`src/rtl/ifm_fetch_ctrl_pkg.sv`:
```
// Shared definitions for the IFM fetch controller: FSM state encoding and
// the default counter/config field width.
package ifm_fetch_ctrl_pkg;

  localparam int CNT_W_DEF = 16;

  typedef enum logic [2:0] {
    ST_IDLE  = 3'd0,
    ST_FILL  = 3'd1,
    ST_RUN   = 3'd2,
    ST_FLUSH = 3'd3,
    ST_DONE  = 3'd4
  } fetch_state_t;

endpackage

```
`src/rtl/ifm_skid_fifo.sv`:
```
// Two-entry FIFO holding stream words ahead of the parser. Slot 0 is always
// the head, so the head word comes straight off a register with no muxing.
// Ports:
//   clk, rst        clock, synchronous active-high reset
//   clr             drop all contents (data zeroed so the head reads 0)
//   push, din       write a word (ignored when full unless popping)
//   pop             remove the head (ignored when empty)
//   head, head_v    head word and its valid flag
//   second_v        a second word is queued behind the head
//   full            both slots occupied
module ifm_skid_fifo #(
  parameter int W = 512
) (
  input  logic         clk,
  input  logic         rst,
  input  logic         clr,
  input  logic         push,
  input  logic [W-1:0] din,
  input  logic         pop,
  output logic [W-1:0] head,
  output logic         head_v,
  output logic         second_v,
  output logic         full
);

  logic [W-1:0] slot0;
  logic [W-1:0] slot1;
  logic [1:0]   count;
  logic         do_push;
  logic         do_pop;

  assign head     = slot0;
  assign head_v   = (count != 2'd0);
  assign second_v = (count == 2'd2);
  assign full     = second_v;

  assign do_pop  = pop & head_v;
  assign do_push = push & (!full | do_pop);

  always_ff @(posedge clk) begin
    if (rst || clr) begin
      count <= 2'd0;
      slot0 <= '0;
      slot1 <= '0;
    end else begin
      case ({do_push, do_pop})
        2'b10: begin
          if (count == 2'd0) slot0 <= din;
          else               slot1 <= din;
          count <= count + 2'd1;
        end
        2'b01: begin
          slot0 <= slot1;
          count <= count - 2'd1;
        end
        2'b11: begin
          // Occupancy is unchanged; the new word lands behind whatever
          // remains after the head leaves.
          if (count == 2'd1) begin
            slot0 <= din;
          end else begin
            slot0 <= slot1;
            slot1 <= din;
          end
        end
        default: ;
      endcase
    end
  end

endmodule

```
`src/rtl/ifm_fetch_ctrl.sv`:
```
// IFM tile fetch controller. Accepts IN_W-bit stream words into a 2-entry
// FIFO, presents the head word to the width-converting parser, drives the
// parser's ifm_read/stall pair, counts output beats and signals tile end.
// Ports:
//   clk, rst                 clock, synchronous active-high reset
//   cfg_start                tile start pulse (only honoured in IDLE)
//   cfg_words, cfg_beats     stream words / parser output beats in the tile
//   s_axis_tdata/tvalid/tlast/tready   input stream
//   fm                       FIFO head word to the parser
//   ifm_read, stall          parser enable / hold
//   input_req                parser has consumed fm, advance next cycle
//   parser_rst               one-cycle parser realign pulse at tile start
//   out_ready, out_valid     downstream acceptance / parser output valid
//   busy, done               not idle / one-cycle tile-complete pulse
//   err_last                 sticky tlast vs word-count mismatch
//
// state | meaning
// ------+-------------------------------------------------------------
// IDLE  | waiting for cfg_start
// FILL  | collecting the first word; parser not yet enabled
// RUN   | parser enabled, beats counted, FIFO popped on input_req
// FLUSH | beats complete; FIFO cleared, remaining stream words drained
// DONE  | done pulse, back to IDLE
module ifm_fetch_ctrl
  import ifm_fetch_ctrl_pkg::*;
#(
  parameter int IN_W  = 512,
  parameter int OUT_W = 56,
  parameter int CNT_W = CNT_W_DEF
) (
  input  logic             clk,
  input  logic             rst,
  input  logic             cfg_start,
  input  logic [CNT_W-1:0] cfg_words,
  input  logic [CNT_W-1:0] cfg_beats,
  input  logic [IN_W-1:0]  s_axis_tdata,
  input  logic             s_axis_tvalid,
  input  logic             s_axis_tlast,
  output logic             s_axis_tready,
  output logic [IN_W-1:0]  fm,
  output logic             ifm_read,
  output logic             stall,
  input  logic             input_req,
  output logic             parser_rst,
  input  logic             out_ready,
  output logic             out_valid,
  output logic             busy,
  output logic             done,
  output logic             err_last
);

  if (OUT_W <= 0) begin : g_bad_out_w
    $error("ifm_fetch_ctrl: OUT_W must be positive");
  end

  fetch_state_t state, state_nxt;

  logic [CNT_W-1:0] cfg_words_q;
  logic [CNT_W-1:0] cfg_beats_q;
  logic [CNT_W-1:0] words_rcvd;
  logic [CNT_W-1:0] words_popped;
  logic [CNT_W-1:0] beat_cnt;
  logic [CNT_W-1:0] last_idx;

  logic fifo_full;
  logic head_v;
  logic second_v;
  logic fifo_clr;
  logic pop;
  logic push;
  logic accept;
  logic start_tile;
  logic head_is_last;
  logic accepting_state;

  assign last_idx        = cfg_words_q - CNT_W'(1);
  assign accepting_state = (state == ST_FILL) || (state == ST_RUN) || (state == ST_FLUSH);
  assign s_axis_tready   = !fifo_full && (words_rcvd < cfg_words_q) && accepting_state;
  assign accept          = s_axis_tvalid & s_axis_tready;
  // Words arriving after the last beat are drained, never stored.
  assign push            = accept && (state != ST_FLUSH);
  // The head's word index equals the number of words already popped.
  assign head_is_last    = (words_popped == last_idx);
  assign busy            = (state != ST_IDLE);

  ifm_skid_fifo #(.W(IN_W)) u_fifo (
    .clk      (clk),
    .rst      (rst),
    .clr      (fifo_clr),
    .push     (push),
    .din      (s_axis_tdata),
    .pop      (pop),
    .head     (fm),
    .head_v   (head_v),
    .second_v (second_v),
    .full     (fifo_full)
  );

  always_comb begin
    state_nxt  = state;
    ifm_read   = 1'b0;
    stall      = 1'b0;
    out_valid  = 1'b0;
    pop        = 1'b0;
    fifo_clr   = 1'b0;
    done       = 1'b0;
    start_tile = 1'b0;
    case (state)
      ST_IDLE: begin
        if (cfg_start) begin
          start_tile = 1'b1;
          if ((cfg_words == '0) || (cfg_beats == '0)) state_nxt = ST_DONE;
          else                                        state_nxt = ST_FILL;
        end
      end
      ST_FILL: begin
        if (head_v) state_nxt = ST_RUN;
      end
      ST_RUN: begin
        ifm_read = 1'b1;
        // A beat that finishes the head word straddles into the next one,
        // so it may only proceed once that word is already queued.
        stall     = !head_v || !out_ready || (input_req && !head_is_last && !second_v);
        out_valid = !stall;
        pop       = input_req && !stall;
        if (out_valid && (beat_cnt == cfg_beats_q - CNT_W'(1))) state_nxt = ST_FLUSH;
      end
      ST_FLUSH: begin
        fifo_clr = 1'b1;
        if (words_rcvd == cfg_words_q) state_nxt = ST_DONE;
      end
      ST_DONE: begin
        done      = 1'b1;
        state_nxt = ST_IDLE;
      end
      default: state_nxt = ST_IDLE;
    endcase
  end

  always_ff @(posedge clk) begin
    if (rst) begin
      state        <= ST_IDLE;
      cfg_words_q  <= '0;
      cfg_beats_q  <= '0;
      words_rcvd   <= '0;
      words_popped <= '0;
      beat_cnt     <= '0;
      err_last     <= 1'b0;
      parser_rst   <= 1'b0;
    end else begin
      state      <= state_nxt;
      parser_rst <= start_tile;
      if (start_tile) begin
        cfg_words_q  <= cfg_words;
        cfg_beats_q  <= cfg_beats;
        words_rcvd   <= '0;
        words_popped <= '0;
        beat_cnt     <= '0;
        err_last     <= 1'b0;
      end else begin
        if (accept) begin
          words_rcvd <= words_rcvd + CNT_W'(1);
          if (s_axis_tlast != (words_rcvd == last_idx)) err_last <= 1'b1;
        end
        if (pop)       words_popped <= words_popped + CNT_W'(1);
        if (out_valid) beat_cnt     <= beat_cnt + CNT_W'(1);
      end
    end
  end

endmodule

```
`config.mk`:
```
export PLATFORM = ihp-sg13g2
export DESIGN_NAME = ifm_fetch_ctrl
export DESIGN_NICKNAME = d
export VERILOG_FILES = /design/src/rtl/ifm_fetch_ctrl_pkg.sv /design/src/rtl/ifm_skid_fifo.sv /design/src/rtl/ifm_fetch_ctrl.sv
export SDC_FILE = /design/constraint.sdc
export NUM_CORES = 2
export LEC_CHECK = 0
export BUFFER_PORTS_ARGS = -buffer_cell sg13g2_buf_2
export CAP_MARGIN = 0
export CORE_MARGIN = 17
export CORE_UTILIZATION = 44
export DETAILED_ROUTE_END_ITERATION = 10
export GPL_TIMING_DRIVEN = 1
export SYNTH_ARGS = -nofsm -noshare
export SYNTH_HDL_FRONTEND = slang
export SYNTH_SLANG_ARGS = --single-unit
```
`constraint.sdc`:
```
create_clock -name clk -period 2.5 [get_ports clk]
set_clock_uncertainty 0.1 [all_clocks]
set_input_delay 0.375 -clock clk [delete_from_list [all_inputs] [get_ports clk]]
set_output_delay 0.375 -clock clk [all_outputs]
set_load 0.01 [all_outputs]
```
==> results.py <==
metrics = {
    "clocking": {
        "cts-root-buf": "buf_16",
        "cts_tree": "built",
        "clkSlewWorstSetupHoldPaths_ns": 0.03,
        "clock-sinks": 1111,
        "clk_path_buf_depth": 4,
        "cts_buffers": 188,
        "clk_latency_ns": 0.44,
        "cts-htree-levels": 5,
    },
    "worst_setup_path": {
        "worst-setup-path-type": "flip-flop to output port",
        "critPathLaunchType": "flip-flop",
        "crit_required_ns": 2.03,
        "cp.arrival_ns": 2.22,
        "r2r_start": "cfg_words_q[5]",
        "cp-end-kind": "output port",
        "critPathMaxFanout": 4,
        "crit_start": "cfg_words_q[5]",
    },
    "sta": {
        "max_freq_mhz": 371.5,
        "fin_crit_sh_pct": 107.7,
        "hold_violations": 0,
        "tightest_slew_ns": 0.6138,
        "fin_ws_ns": -0.1920,
        "period_needed_ns": 2.692,
        "grt_setup_unrepaired": "yes",
        "drv_fanout": 1,
        "slew_viol_final": 0,
        "setup_viol": 61,
        "slew-limit-headroom_pct": 75.52,
    },
    "floorplanning": {
        "pin_count": 1071,
        "die_w_um": 559.0,
        "fp-row-count": 138,
        "fp.dieH_um": 559.0,
        "start_util_pct": 44.31,
        "tap_cells": 0,
        "die_area_um2": 312400,
        "core-area_um2": 273700,
    },
    "drt": {
        "drt-total-wl_um": 346100,
        "drc": 0,
        "post_drt_via_cell_ratio": 6.089,
        "drtPass1Iterations": 7,
        "vias": 67828,
        "route.metal3.wl_um": 152500,
        "metal4_length_um": 22670,
        "postRouteAntennaNets": 0,
        "drtIter0Drc": 5559,
        "metal2_length_um": 170800,
        "wire_per_inst_um": 31.07,
        "routed.top_layer": "Metal5",
    },
    "synthesis": {
        "synth-seq-cells": 1111,
        "yosys.area.top_type": "dfrbpq_1",
        "synth_seq_area_share_pct": 44.88,
        "syn_area_um2": 121300,
        "avgSynthCellArea_um2": 16.04,
        "synth_ff_type": "dfrbpq_1",
        "post_synth_num_cell_types": 37,
        "ys_warn_count": 1,
        "yosys.area.top_type_share_pct": 44.88,
        "synth.area.top_cells": "dfrbpq_1 45%, o21ai_1 9.8%, mux2_1 8.2%",
        "synthCells": 7562,
    },
    "cells_and_area": {
        "mostFrequentLayoutCells": "1309 x o21ai_1, 1289 x buf_2, 1111 x tiehi, 1097 x dfrbpq_1, 924 x buf_1",
        "fillers": 13912,
        "design_area_um2": 165900,
        "synthToLayoutAreaGrowth_pct": 36.79,
        "finalNetCount": 11680,
        "drive_gt1_share_pct": 18.13,
        "final_common_cell": "o21ai_1",
    },
    "power_and_ir_drop": {
        "power_density_nw_per_um2": 384.0,
        "p_total_mw": 63.69,
        "ir_drop_mv": 25.57,
        "p_leak_nw": 8041,
    },
    "global_routing": {
        "grt_pass1_wl_um": 499900,
        "globalRouteTotalUtil_pct": 13.47,
        "overflow": 0,
        "grt_start_max_net_pins": 17,
        "first_global_vias": 66730,
        "antenna_found_initial": 3,
    },
    "placement": {
        "placed_cell_area_um2": 142200,
        "io_buffer_count": 1070,
        "dp_hpwl_um": 272300,
        "finalWeightedCongestion": 0.6085,
    },
    "status": {
        "status": "finished, violations left",
        "violations": "max-fanout violations, negative setup slack",
    },
    "hold_path": {
        "hold_path.class": "primary input to flip-flop",
        "hp-start": "s_axis_tdata[342]",
    },
    "run": {
        "maxCapViolCount": 0,
    },
}
==> synth_stat cells (66+ instances only) <==
cell type and count:
o21ai_1 1309, dfrbpq_1 1111, nor2_1 855, and2_1 804, nor4_1 549, mux2_1 546, inv_1 532, a221oi_1 526
buf_1 463, buf_2 161, buf_4 155, buf_8 102, nand2_1 87, a21oi_1 66
==> final timing paths <==
check                           to  slack, ns  cells past startpoint
setup / recovery             stall      -0.19                     12
hold / removal    u_fifo.head[342]       0.14                      4
setup reg to reg  u_fifo.head[508]      -0.10                     15
hold reg to reg   u_fifo.head[314]       0.20                      2
==> sequential cells by signal, indices dropped and copies added, names as in the netlist <==
register and count:
cfg_words_q 16, beat_cnt 16, words_popped 16, cfg_beats_q 16
u_fifo.count 2, parser_rst 1, state 3, u_fifo.slot1 512
u_fifo.head 512, words_rcvd 16, err_last 1
==> worst max-delay path, cell delays in order, from the launching register on <==
cell	delay [ns]
dfrbpq_2	0.20
buf_8	0.09
nor4_2	0.17
nand4_1	0.21
buf_2	0.14
buf_1	0.07
o21ai_1	0.08
a221oi_1	0.12
and3_2	0.16
buf_8	0.09
a221oi_1	0.19
buf_2	0.17
buf_8	0.09
==> through the flow <==
step	std cells	hold slack [ns]	setup WS, ns	TNS, ns	utilization (%)
2_1_floorplan	8672	0.1855	0.3006	0	-
3_3_place_gp	10269	0.1866	-0.1032	-12.30	51.94
6_report	11140	0.1377	-0.1920	-1.533	60.61
4_1_cts	11046	0.008596	-0.2759	-13.36	58.75
3_5_place_dp	10277	0.1914	-0.2315	-35.25	51.96
5_1_grt	11140	0.02544	-0.4328	-84.84	60.61
==> cell families (layout without fill, tap and decap cells) <==
group / count (synthesis) / after routing / share of synthesized area [%]
xor+xnor: 57 / 57 / 0.6823
buf+inv: 1442 / 3909 / 11.26
simple gates: 2493 / 2493 / 18.31
other cells: 1 / 1112 / 0.005985
mux: 546 / 546 / 8.170
compound gates: 1912 / 1912 / 16.69
flops: 1111 / 1111 / 44.88
==> power breakdown <==
group	internal, mW	switching, mW
Sequential	28.1	1.29
Clock	11.6	5.89
Combinational	7.60	9.25
==> cell type report <==
type                            instances  area (um2)  area share (%)
Sequential cell                      1111       54450           32.83
Multi-Input combinational cell       5008       54050           32.59
Timing Repair Buffer                 3176       37350           22.52
Clock buffer                          199        9027           5.442
Tie cell                             1111        8063           4.861
Inverter                              533        2905           1.751
Clock inverter                          1       5.443        0.003282
Antenna cell                            1       5.443        0.003282
==> repair_timing <==
| action | in CTS | in global routing |
|---|---|---|
| hold buffers | 544 | 0 |
| gates resized for setup | 87 | 490 |
| pin swaps | 12 | 201 |
| setup endpoints to repair | 601 | 1033 |
| endpoints found under the hold margin | 798 | 0 |
| setup buffers | 25 | 101 |
==> routing by layer <==
metal	global-route usage (%)	vias up
Metal5	0.008625	-
Metal4	1.086	49
Metal3	21.87	2911
Metal2	31.87	31375
Metal1	-	33493
No activity file was read; power rests on OpenSTA's default activity.
